--- src/rtl/barrett_pkg.sv ---
// Shared types and widths for the Barrett constant precompute block.
package barrett_pkg;

   localparam int BARRETT_W = 64;
   localparam int CNT_W     = 8;

   typedef enum logic [1:0] {IDLE, BITLEN, DIVIDE, DONE} mu_state_t;

   // Width needed to hold a bitlength in 0..width.
   function automatic int bitlen_w(input int width);
      return $clog2(width + 1);
   endfunction

endpackage

--- src/rtl/lead_one_detect.sv ---
// Priority encoder: bitlength of value (leading-one index + 1), 0 for a zero input.
module lead_one_detect
   import barrett_pkg::*;
#(
   parameter int WIDTH = BARRETT_W,
   parameter int BL_W  = bitlen_w(WIDTH)
) (
   input  logic [WIDTH-1:0] value,
   output logic [BL_W-1:0]  bitlen
);

   always_comb begin
      bitlen = '0;
      for (int i = 0; i < WIDTH; i++) begin
         if (value[i]) begin
            bitlen = BL_W'(i + 1);
         end
      end
   end

endmodule

--- src/rtl/barrett_mu_precomp.sv ---
// Barrett constant precompute: bitlength k of m and mu = floor(2^(2k)/m)
// from a bit-serial restoring divider, one quotient bit per clock.
//
// state  | meaning
// IDLE   | waiting for start_i; outputs hold the last result
// BITLEN | register k, range check, load the iteration count
// DIVIDE | one restoring-divide step per cycle, down to cnt = 0
// DONE   | valid_o pulse, then back to IDLE
module barrett_mu_precomp
   import barrett_pkg::*;
#(
   parameter int WIDTH = BARRETT_W
) (
   input  logic             clk_i,
   input  logic             rst_i,
   input  logic             start_i,
   input  logic [WIDTH-1:0] m_i,
   output logic             busy_o,
   output logic             valid_o,
   output logic             err_o,
   output logic [WIDTH-1:0] mu_o,
   output logic [WIDTH-1:0] m_bl_o
);

   localparam int BL_W = bitlen_w(WIDTH);
   localparam logic [BL_W-1:0] BL_MAX = BL_W'(WIDTH - 2);

   mu_state_t        state;
   logic [WIDTH-1:0] m_q;
   logic [WIDTH-1:0] r_q;
   logic [WIDTH-1:0] q_q;
   logic [CNT_W-1:0] cnt;

   logic [BL_W-1:0]  bl;
   logic [CNT_W-1:0] two_k;
   logic             dbit;
   logic             qbit;
   logic [WIDTH-1:0] r_shift;
   logic [WIDTH-1:0] r_next;
   logic [WIDTH-1:0] q_next;

   lead_one_detect #(
      .WIDTH (WIDTH),
      .BL_W  (BL_W)
   ) u_lead_one (
      .value  (m_q),
      .bitlen (bl)
   );

   // Dividend is 2^(2k): only the first iteration shifts in a one.
   always_comb begin
      two_k   = CNT_W'(m_bl_o) << 1;
      dbit    = (cnt == two_k);
      r_shift = {r_q[WIDTH-2:0], dbit};
      qbit    = (r_shift >= m_q);
      r_next  = qbit ? (r_shift - m_q) : r_shift;
      q_next  = {q_q[WIDTH-2:0], qbit};
   end

   assign busy_o  = (state == DIVIDE);
   assign valid_o = (state == DONE);

   // An out-of-range modulus still makes one DIVIDE pass with the result
   // suppressed, so the error answer always arrives two cycles after accept.
   always_ff @(posedge clk_i) begin
      if (rst_i) begin
         state  <= IDLE;
         m_q    <= '0;
         r_q    <= '0;
         q_q    <= '0;
         cnt    <= '0;
         err_o  <= 1'b0;
         mu_o   <= '0;
         m_bl_o <= '0;
      end else begin
         case (state)
            IDLE: begin
               if (start_i) begin
                  m_q   <= m_i;
                  r_q   <= '0;
                  q_q   <= '0;
                  err_o <= 1'b0;
                  state <= BITLEN;
               end
            end
            BITLEN: begin
               m_bl_o <= WIDTH'(bl);
               if ((bl == '0) || (bl > BL_MAX)) begin
                  err_o <= 1'b1;
                  mu_o  <= '0;
                  cnt   <= '0;
               end else begin
                  cnt <= CNT_W'(bl) << 1;
               end
               state <= DIVIDE;
            end
            DIVIDE: begin
               r_q <= r_next;
               q_q <= q_next;
               if (cnt == '0) begin
                  if (!err_o) begin
                     mu_o <= q_next;
                  end
                  state <= DONE;
               end else begin
                  cnt <= cnt - 1'b1;
               end
            end
            DONE: begin
               state <= IDLE;
            end
            default: begin
               state <= IDLE;
            end
         endcase
      end
   end

endmodule

--- config.mk ---
export PLATFORM = asap7
export DESIGN_NAME = barrett_mu_precomp
export DESIGN_NICKNAME = d
export VERILOG_FILES = /design/src/rtl/barrett_pkg.sv /design/src/rtl/lead_one_detect.sv /design/src/rtl/barrett_mu_precomp.sv
export SDC_FILE = /design/constraint.sdc
export NUM_CORES = 1
export LEC_CHECK = 0
export BUFFER_PORTS_ARGS = -buffer_cell BUFx4_ASAP7_75t_R
export CORE_MARGIN = 1.5
export CORE_UTILIZATION = 50
export CORNER = WC
export CTS_CLUSTER_SIZE = 30
export DETAILED_ROUTE_END_ITERATION = 10
export PLACE_DENSITY = 0.7
export SLEW_MARGIN = 40
export SYNTH_ARGS = -nofsm -noshare
export SYNTH_HDL_FRONTEND = slang
export SYNTH_HIERARCHICAL = 1
export SYNTH_MINIMUM_KEEP_SIZE = 0
export SYNTH_SLANG_ARGS = --single-unit
export TNS_END_PERCENT = 20
--- constraint.sdc ---
# times in ps, capacitances in fF
create_clock -name clk_i -period 875 [get_ports clk_i]
set_clock_uncertainty 20 [all_clocks]
set_input_delay 43.75 -clock clk_i [delete_from_list [all_inputs] [get_ports clk_i]]
set_output_delay 43.75 -clock clk_i [all_outputs]
set_load 5 [all_outputs]
==> impl_metrics.ini, run 1 <==
[floorplan]
start_util = 0.5058
die_w_um = 26.71
fp-row-count = 87
die_y_um = 26.71
core_um2 = 555.6
io_pins = 198
fp.dieArea_um2 = 713.3

[critical_path]
worst-r2r-cell-count = 21
crit_arrival_ps = 964
reg2reg_to = mu_o[53]$_SDFFE_PP0P_
required_ps = 971
critPathLaunchType = flop
r2r_start = m_q[7]$_SDFFE_PP0P_
ff2ff_setup_slack_ps = 7
crit_end = mu_o[53]$_SDFFE_PP0P_
cp-startpoint = m_q[7]$_SDFFE_PP0P_
crit_fanout = 12
end_kind = flop
critPathKind = flop to flop

[finish]
nNetsFinal = 2558
register_area_um2 = 79.32
fin_cells = 2676
antenna_cells = 0
area_growth_pct = 9.946
fillers = 2876
multiInputGateArea_um2 = 164.0
drive_gt1_frac = 0.4508

[timing]
period_share = 0.9926
slew_viol_final = 0
tightest_slew_ps = 186.0
holdWs_ps = 3.763
grt_setup_unrepaired = yes
fmax_mhz = 1151
setup_viol = 0
finalHoldViolations = 0
max-slew-margin-rel = 0.4189
fin_crit_ps = 868.5

[detailed_routing]
drtIter0Drc = 464
drt_first_pass_iters = 4
routed_via_density = 7.815
remaining_drc_errors = 0
ant_nets = 0
drt-total-wl_mm = 6.308
avgRoutedWirePerCell_um = 2.357
vias = 20910

[placed_design]
hpwl_mm = 4.747
port_buffers = 140
dp.cells = 2487
gp_congestion = 0.6182

[clock_tree]
cts_tree = built
cts_sinks = 272
clock_latency_ps = 133
cts_inserted_buffers = 18
root_buffer = BUFx8
clkTransAtPathRegs_ps = 25
h-tree-depth = 1
cts_max_path_buffers = 3

[synthesis]
avgSynthCellArea_um2 = 0.1192
yosysSeqAreaShare = 0.2822
synthTopCellsByArea = DFFHQNx1, BUFx2, OA211x2
yosysTopAreaCell = DFFHQNx1
netlist_area_um2 = 281.0
synth_warnings = 33
synthCells = 2357
synth_top_area_share = 0.2822
ys_types = 48
ys_seq_elements = 272

[global_routing]
grt_max_degree = 101
grt_pass1_vias = 18850
gr-usage-all-layers = 0.1028
grt_pass1_wl_mm = 9.666
overflow = 0

[power]
power_uw = 918.5
p_leak_uw = 4.317
power_density_nw_per_um2 = 2973
ir_drop_v = 0.001348

[min_path]
hp-class = input pin to flop

[run_status]
status = finished clean

[run]
maxCapViolCount = 0
==> worst min-delay path by stage <==
stage                                     start               endpoint  slack [ps]  cells past startpoint
final                                   m_i[51]   m_q[51]$_SDFFE_PP0P_           4                      4
after global routing                    m_i[51]   m_q[51]$_SDFFE_PP0P_         0.4                      4
after CTS                                m_i[2]    m_q[2]$_SDFFE_PP0P_         0.9                      4
after detailed placement   q_q[62]$_SDFFE_PP0P_   q_q[62]$_SDFFE_PP0P_          84                      2
after global placement    mu_o[63]$_SDFFE_PP0P_  mu_o[63]$_SDFFE_PP0P_          84                      2
after floorplan                           rst_i   r_q[60]$_SDFFE_PP0P_          56                      2
==> report_power, final <==
| part | leakage (µW) | switching [µW] | internal [µW] |
|---|---|---|---|
| Sequential | 0.713 | 11.8 | 325 |
| Combinational | 3.46 | 184 | 167 |
| Clock | 0.141 | 110 | 116 |
==> flip-flops by register name, indices dropped and copies added (netlist names) <==
register and cells:
m_bl_o 7, r_q 63, mu_o 64, err_o 1, cnt 8, q_q 63
state 2, m_q 64
==> metal layers <==
| layer | wire length (µm) | GRT usage | vias to the layer above |
|---|---|---|---|
| M7 | 0 | 0 | - |
| M6 | 3 | 0 | 0 |
| M5 | 184 | 0.01751 | 4 |
| M4 | 656 | 0.02551 | 173 |
| M3 | 3071 | 0.2131 | 1226 |
| M2 | 2393 | 0.2412 | 11430 |
| M1 | - | - | 8081 |
==> cell usage after synthesis (all sizes together) <==
cell type	instances
OR4	15
NAND3	3
OR3	69
AO222	1
FA	1
AO211	2
AOI211	4
OR5	9
TIELO	1
BUF	358
XNOR2	128
AO31	5
OA211	183
AOI21	29
OA22	1
AO221	24
NOR3	3
AOI22	2
OA222	4
AND4	21
OA221	1
DFFHQN	272
INV	251
AND2	229
AO32	60
AND3	56
XOR2	11
AO21	145
NOR2	32
AOI221	5
OAI22	64
OA31	6
OA21	48
AO22	15
OAI21	100
OR2	30
MAJ	40
NAND2	129
==> timing repair <==
item	CTS	global route
cloned	6	0
setup buffers	0	1
pin swaps	2	0
hold buffers	135	5
setup endpoints to repair	64	64
resized for setup	18	3
hold endpoints to repair	78	5
==> cells by family (layout without fill, tap and decap cells) <==
group	count (synthesis)	after routing	synth area share
and+or+nand+nor	596	597	0.1906
xor gates and xnor gates	139	139	0.08067
adders and majority gates	41	41	0.01940
buffers and inverters	609	697	0.1351
other	1	57	0.0001556
DFF	272	272	0.2822
AOI/OAI and AO/OA	699	699	0.2918
==> final cells by class <==
| type | count | area share |
|---|---|---|
| Sequential cell | 272 | 0.2567 |
| Clock buffer | 25 | 0.01949 |
| Clock inverter | 7 | 0.006040 |
| Tap cell | 174 | 0.01642 |
| Multi-Input combinational cell | 1476 | 0.5307 |
| Tie cell | 57 | 0.008069 |
| Timing Repair Buffer | 414 | 0.1264 |
| Inverter | 251 | 0.03615 |
==> cell usage in the layout, fill, tap and decap left out, types with 6 or more instances in the layout <==
cell / synthesis / layout
OAI22x1: 64 / 64
NAND2x1: 128 / 128
AO22x1: 15 / 15
TIELOx1: 1 / 57
AND2x2: 229 / 228
AO32x1: 60 / 60
OR5x1: 9 / 9
BUFx2: 340 / 237
AND4x1: 21 / 21
BUFx6f: 10 / 7
AOI21x1: 29 / 29
OA21x2: 48 / 48
OR3x1: 69 / 69
BUFx3: 7 / 9
AO21x1: 144 / 142
XNOR2x1: 26 / 26
AO221x1: 24 / 24
NOR2x1: 32 / 32
OR2x2: 27 / 27
XOR2x2: 11 / 11
INVx1: 249 / 241
BUFx12f: 0 / 7
OA211x2: 183 / 183
OR4x1: 13 / 13
OAI21x1: 100 / 100
OA31x2: 6 / 6
DFFHQNx1: 272 / 272
INVx2: 2 / 8
BUFx16f: 0 / 23
MAJx2: 40 / 40
AND3x1: 54 / 54
BUFx4: 0 / 141
XNOR2x2: 102 / 102
==> worst max-delay path: stages, from the launching register on <==
cell and delay [ps]:
DFFHQNx1 85, INVx2 17, OR4x1 68, INVx2 16
AOI21x1 16, OR5x1 62, AO21x1 39, AOI21x1 18
OR5x1 32, AOI21x1 15, OR5x1 65, AOI21x1 18
OA21x2 38, AND4x1 43, AND3x1 39, NOR2x1 22
AOI21x1 29, AO21x2 44, AND2x6 48, BUFx12f 39
OAI21x1 19, OA211x2 55
==> metrics by stage <==
| step | setup TNS [ps] | instance area, µm² | util | setup slack [ps] |
|---|---|---|---|---|
| after CTS | -0.2652 | 305.5 | 0.5498 | -0.2652 |
| after global placement | -821.0 | 285.2 | 0.5133 | -19.83 |
| after global routing | -939.3 | 309.0 | 0.5561 | -19.73 |
| after detailed placement | -1149 | 286.2 | 0.5152 | -26.96 |
| final | 0 | 309.0 | 0.5561 | 6.509 |
| after floorplan | -1058 | 285.7 | - | -18.49 |
Power figures use the tool's default switching activity.
==> inputs of run 2 (changes only) <==
--- a/config.mk
+++ b/config.mk
@@ -11,7 +11,7 @@
 export CORNER = WC
 export CTS_CLUSTER_SIZE = 30
 export DETAILED_ROUTE_END_ITERATION = 10
-export PLACE_DENSITY = 0.7
+export PLACE_DENSITY = 0.68
 export SLEW_MARGIN = 40
 export SYNTH_ARGS = -nofsm -noshare
 export SYNTH_HDL_FRONTEND = slang
==> constraint.sdc (replaced) <==
# times in ps, capacitances in fF
create_clock -name clk_i -period 1070 [get_ports clk_i]
set_clock_uncertainty 20 [all_clocks]
set_input_delay 53.5 -clock clk_i [delete_from_list [all_inputs] [get_ports clk_i]]
set_output_delay 53.5 -clock clk_i [all_outputs]
set_load 5 [all_outputs]
==> run 2 against run 1 <==
Power fell by 17%. Global-route usage shrank 0.39 points. Core utilization is 1.4 points lower. Routed wire length fell by 4.0%. Non-clock buffer count down 94. Critical endpoint is now mu_o[36]$_SDFFE_PP0P_.
==> impl_metrics.ini, run 2 (synthesis gave the netlist of run 1 again) <==
[finish]
final_common_cell = DFFHQNx1
reg_top3 = m_q: 64 flops, mu_o: 64 flops
area_growth_pct = 7.160
drive_gt1_frac = 0.4263
nNetsFinal = 2463
antenna_cells = 0
finish.utilization = 0.5420
register_area_um2 = 79.32
fillers = 2917
layout_common_cells = DFFHQNx1, INVx1, AND2x2
multiInputGateArea_um2 = 163.7

[clock_tree]
clock_latency_ps = 131
h-tree-depth = 1
root_buffer = BUFx8
cts_max_path_buffers = 3
cts_setup_buffers = 0
cts_tree = built
clkTransAtPathRegs_ps = 23
cts_sinks = 272
cts_inserted_buffers = 18
cts_resized = 0

[critical_path]
r2r_start = m_q[6]$_SDFFE_PP0P_
reg2reg_to = mu_o[36]$_SDFFE_PP0P_
critical-path-top-delay-family = simple AND/OR/NAND/NOR gates
path_cells = INVx1 -> OR2x2 -> OR3x1 -> AOI21x1 -> OR5x1 -> AO21x1 -> AOI21x1 -> OR5x1 -> AOI21x1 -> OR5x1 -> AOI21x1 -> OA21x2 -> AND4x1 -> AND3x1 -> NOR2x1 -> AOI21x1 -> AO21x1 -> AND2x2 -> BUFx6f -> OAI21x1 -> OA211x2
critPathLaunchType = flop
crit_fanout = 62
slowest_stage = DFFHQNx1
critPathBufInv = 2
ff2ff_setup_slack_ps = 56
crit_arrival_ps = 1109
critPathKind = flop to flop
cpMostUsedCell = AOI21x1
worst-r2r-cell-count = 21
slowest_delay_ps = 107
required_ps = 1164
end_kind = flop

[detailed_routing]
avgRoutedWirePerCell_um = 2.347
drt-total-wl_mm = 6.057
drtIter0Drc = 485
dr_wl_m4_um = 535
vias = 20350
routed_via_density = 7.883
highest_layer = M6
drt_first_pass_iters = 4
remaining_drc_errors = 0
m2_length_mm = 2.421
wl_m3_mm = 2.910
ant_nets = 0

[timing]
slew_viol_final = 0
finalSetupTns_ps = 0
tightest_slew_ps = 178.3
setup_ws_ps = 55.55
period_share = 0.9481
holdWs_ps = 9.396
max-slew-margin-rel = 0.4429
fin_crit_ps = 1014
grt_setup_unrepaired = no
setup_viol = 0
fmax_mhz = 985.8
finalHoldViolations = 0

[min_path]
hp-class = input pin to flop
holdPathEnd = state[0]$_SDFFE_PP0P_
holdPathStages = 3
hp-start = start_i

[floorplan]
die_y_um = 26.71
fp.dieArea_um2 = 713.3
core_um2 = 555.6
start_util = 0.5058
fp-row-count = 87
die_w_um = 26.71
io_pins = 198

[global_routing]
grt_pass1_wl_mm = 9.367
grt_max_degree = 112
gr-usage-all-layers = 0.09884
grt_pass1_vias = 18350
overflow = 0

[placed_design]
hpwl_mm = 4.597
gp_congestion = 0.6198
port_buffers = 140
dpl_worst_slack_ps = 68.39

[power]
p_leak_uw = 4.150
ir_drop_v = 0.001336
power_uw = 762.3
power_density_nw_per_um2 = 2531

[run_status]
status = finished clean

[run]
maxCapViolCount = 0
[run 2: cell count changes in the layout (fill, tap and decap cells not counted), moves of 3 or more]
| cell | change |
|---|---|
| BUFx2 | -86 |
| INVx1 | +6 |
| BUFx12f | -5 |
| INVx2 | -5 |
| BUFx24 | +4 |
| BUFx3 | -4 |
| BUFx5 | -4 |
| BUFx6f | +3 |
[run 2: worst max-delay path by stage]
stage,to,start,cells after the start,slack [ps]
floorplan,mu_o[10]$_SDFFE_PP0P_,m_q[8]$_SDFFE_PP0P_,24,62
global placement,mu_o[36]$_SDFFE_PP0P_,m_q[6]$_SDFFE_PP0P_,21,76
detailed placement,mu_o[42]$_SDFFE_PP0P_,m_q[6]$_SDFFE_PP0P_,21,68
CTS,mu_o[36]$_SDFFE_PP0P_,m_q[6]$_SDFFE_PP0P_,21,62
global route,mu_o[41]$_SDFFE_PP0P_,m_q[6]$_SDFFE_PP0P_,21,21
finish,mu_o[36]$_SDFFE_PP0P_,m_q[6]$_SDFFE_PP0P_,21,56
[run 2: cell type report]
type                            instances  share of cell area
Multi-Input combinational cell       1475              0.5436
Clock inverter                          6            0.003292
Sequential cell                       272              0.2634
Clock buffer                           26             0.02537
Inverter                              251             0.03675
Tie cell                               57            0.008279
Timing Repair Buffer                  320              0.1025
Tap cell                              174             0.01685
[run 2: through the flow]
stage	std cells	area, µm²
after global placement	2399	278.6
after floorplan	2413	283.5
after detailed placement	2409	280.5
final	2581	301.2
after CTS	2571	298.6
after global routing	2581	301.2
[run 2: worst reg2reg max path: cells and delay by family, from the launching register on]
| kind | cells | stage delay [ps] |
|---|---|---|
| AND/OR/NAND/NOR | 9 | 413 |
| AO/OA/AOI/OAI | 10 | 331 |
| buffers and inverters | 2 | 130 |
| flip-flops | 1 | 107 |
[run 2: repair_timing]
item | 4_1_cts | 5_1_grt
setup endpoints to repair | 0 | 0
hold endpoints to repair | 78 | 0
hold buffers | 130 | 0
[run 2: power breakdown]
group	total [µW]	internal, µW	leakage, µW	switching, µW
clock	211	123	0.177	88.7
sequential	283	266	0.713	16.4
combinational	268	126	3.26	138
[run 2: routing by layer]
metal,track usage,vias up
M1,-,7888
M2,0.2382,11120
M3,0.2020,1163
M4,0.02001,168
M5,0.01831,4
M6,0,0
M7,0,-
==> inputs of run 3 (changes only) <==
--- a/config.mk
+++ b/config.mk
@@ -11,6 +11,7 @@
 export CORNER = WC
 export CTS_CLUSTER_SIZE = 30
 export DETAILED_ROUTE_END_ITERATION = 10
+export MAX_ROUTING_LAYER = M5
 export PLACE_DENSITY = 0.68
 export SLEW_MARGIN = 40
 export SYNTH_ARGS = -nofsm -noshare
==> run 3 against run 2 <==
Clock-buffer cell count fell by 2. Die area stayed put. Final cell count is essentially flat. Routed wire length is 0.91% higher. Hold slack improved by 1.4 ps. Non-clock buffer count increased by 1. Critical endpoint is now mu_o[37]$_SDFFE_PP0P_. Register-to-register slack worse by 3 ps. Combinational power hardly changed. Flip-flop and latch count stayed put. Power is 3.5% lower.
==> impl_metrics.ini, run 3 (synthesis gave the netlist of run 1 again) <==
[run_status]
status = finished clean

[detailed_routing]
drt_first_pass_iters = 4
drt-total-wl_mm = 6.112
vias = 20350
m2_length_mm = 2.462
drtIter0Drc = 545
wl_m3_mm = 2.983
remaining_drc_errors = 0
dr_wl_m4_um = 488
avgRoutedWirePerCell_um = 2.370
routed_via_density = 7.890
ant_nets = 0

[min_path]
holdPathStages = 3
holdPathEnd = state[0]$_SDFFE_PP0P_
hp-start = start_i
hp-class = input pin to flop

[clock_tree]
clkTransAtPathRegs_ps = 25
cts_tree = built
clock_latency_ps = 131
cts_inserted_buffers = 17
h-tree-depth = 1
cts_resized = 0
cts_max_path_buffers = 3
root_buffer = BUFx8
cts_sinks = 272

[finish]
nNetsFinal = 2463
reg_top3 = m_q: 64 flops, mu_o: 64 flops
drive_gt1_frac = 0.4258
antenna_cells = 0
fillers = 2932
area_growth_pct = 6.625
layout_common_cells = DFFHQNx1, INVx1, AND2x2
final_common_cell = DFFHQNx1

[power]
pwr-share-clk = 0.250
pwr-share-seq = 0.385
power_switching_uw = 240.4
netSwitchingFraction = 0.3269
power_uw = 735.3
power_density_nw_per_um2 = 2454
ir_drop_v = 0.001079
combinationalPowerShare = 0.365
internal_power_uw = 490.8
p_leak_uw = 4.126

[timing]
max-slew-margin-rel = 0.4566
setup_viol = 0
holdWs_ps = 10.76
tightest_slew_ps = 173.9
grt_setup_unrepaired = no
slew_viol_final = 0
fin_crit_ps = 1017
finalHoldViolations = 0
setup_ws_ps = 52.96
finalSetupTns_ps = 0
fmax_mhz = 983.2
period_share = 0.9505

[critical_path]
critPathLaunchType = flop
end_kind = flop
r2r_start = m_q[6]$_SDFFE_PP0P_
crit_arrival_ps = 1112
reg2reg_to = mu_o[37]$_SDFFE_PP0P_
ff2ff_setup_slack_ps = 53
crit_fanout = 48
critPathKind = flop to flop
worst-r2r-cell-count = 21
required_ps = 1165

[floorplan]
die_w_um = 26.71
start_util = 0.5058
core_um2 = 555.6
fp-row-count = 87
fp.dieArea_um2 = 713.3
die_y_um = 26.71
io_pins = 198

[global_routing]
grt_max_degree = 78
overflow = 0
grt_pass1_vias = 18230
gr-usage-all-layers = 0.1299
grt_pass1_wl_mm = 9.414

[placed_design]
hpwl_mm = 4.673
port_buffers = 140
dpl_worst_slack_ps = 67.08
gp_congestion = 0.7024

[run]
maxCapViolCount = 0
-- run 3: cell types whose count changed in the layout (fill, tap and decap cells not counted), sizes merged --
cell	change
BUF	-1
CKINVDC	-2
INV	+1
-- run 3: cell type report --
type,instances,area (µm²),area share
multi-input cells,1475,163.7,0.5463
flip-flops and latches,272,79.32,0.2647
repair buffers,321,31.19,0.1041
inverters,251,11.07,0.03693
clock buffers,24,6.328,0.02112
well taps,174,5.074,0.01693
tie cells,57,2.493,0.008320
clock inverters,5,0.4811,0.001606
-- run 3: per-stage QoR --
step | util | instance area, µm² | instances
finish | 0.5393 | 299.6 | 2579
global route | 0.5393 | 299.6 | 2579
CTS | 0.5371 | 298.4 | 2575
detailed placement | 0.5076 | 282.0 | 2414
global placement | 0.5014 | 278.6 | 2399
floorplan | - | 283.5 | 2413
-- run 3: repair_timing --
action | CTS | global route
setup buffers | 0 | 0
hold endpoints to repair | 78 | 0
hold buffers | 132 | 0
-- run 3: critical path, stage by stage (launching register included) --
cell      delay (ps)
DFFHQNx1         108
INVx1             49
OR2x2             43
OR3x1             28
AOI21x1           15
OR5x1             72
AO21x1            38
AOI21x1           19
OR5x1             37
AOI21x1           15
OR5x1             76
AOI21x1           20
OA21x2            41
AND4x1            44
AND3x1            40
NOR2x1            25
AOI21x1           31
AO21x1            40
AND2x2            48
BUFx5             95
OAI21x1           33
OA211x2           60
-- run 3: how the worst max path moves through the flow --
stage / start / slack, ps / endpoint / cells after the start
after global placement: m_q[6]$_SDFFE_PP0P_ / 74 / mu_o[37]$_SDFFE_PP0P_ / 21
final: m_q[6]$_SDFFE_PP0P_ / 53 / mu_o[37]$_SDFFE_PP0P_ / 21
after floorplan: m_q[8]$_SDFFE_PP0P_ / 62 / mu_o[10]$_SDFFE_PP0P_ / 24
after detailed placement: m_q[6]$_SDFFE_PP0P_ / 67 / mu_o[47]$_SDFFE_PP0P_ / 21
after global routing: m_q[6]$_SDFFE_PP0P_ / 14 / mu_o[36]$_SDFFE_PP0P_ / 21
after CTS: m_q[6]$_SDFFE_PP0P_ / 57 / mu_o[40]$_SDFFE_PP0P_ / 21
-- run 3: routing by layer --
metal  share of wire  GRT usage
M7                 0          -
M6                 0          -
M5             0.029    0.01655
M4             0.080    0.01702
M3              0.49     0.2061
M2              0.40     0.2424
-- run 3: power by group through the flow --
| stage | sequential, µW | combinational (µW) | clock (µW) |
|---|---|---|---|
| 5_1_grt | 284 | 280 | 194 |
| 4_1_cts | 283 | 266 | 187 |
| 3_3_place_gp | 291 | 251 | 0 |
| 3_5_place_dp | 291 | 259 | 0 |
| 6_report | 283 | 268 | 184 |
| 2_1_floorplan | 285 | 236 | 0 |
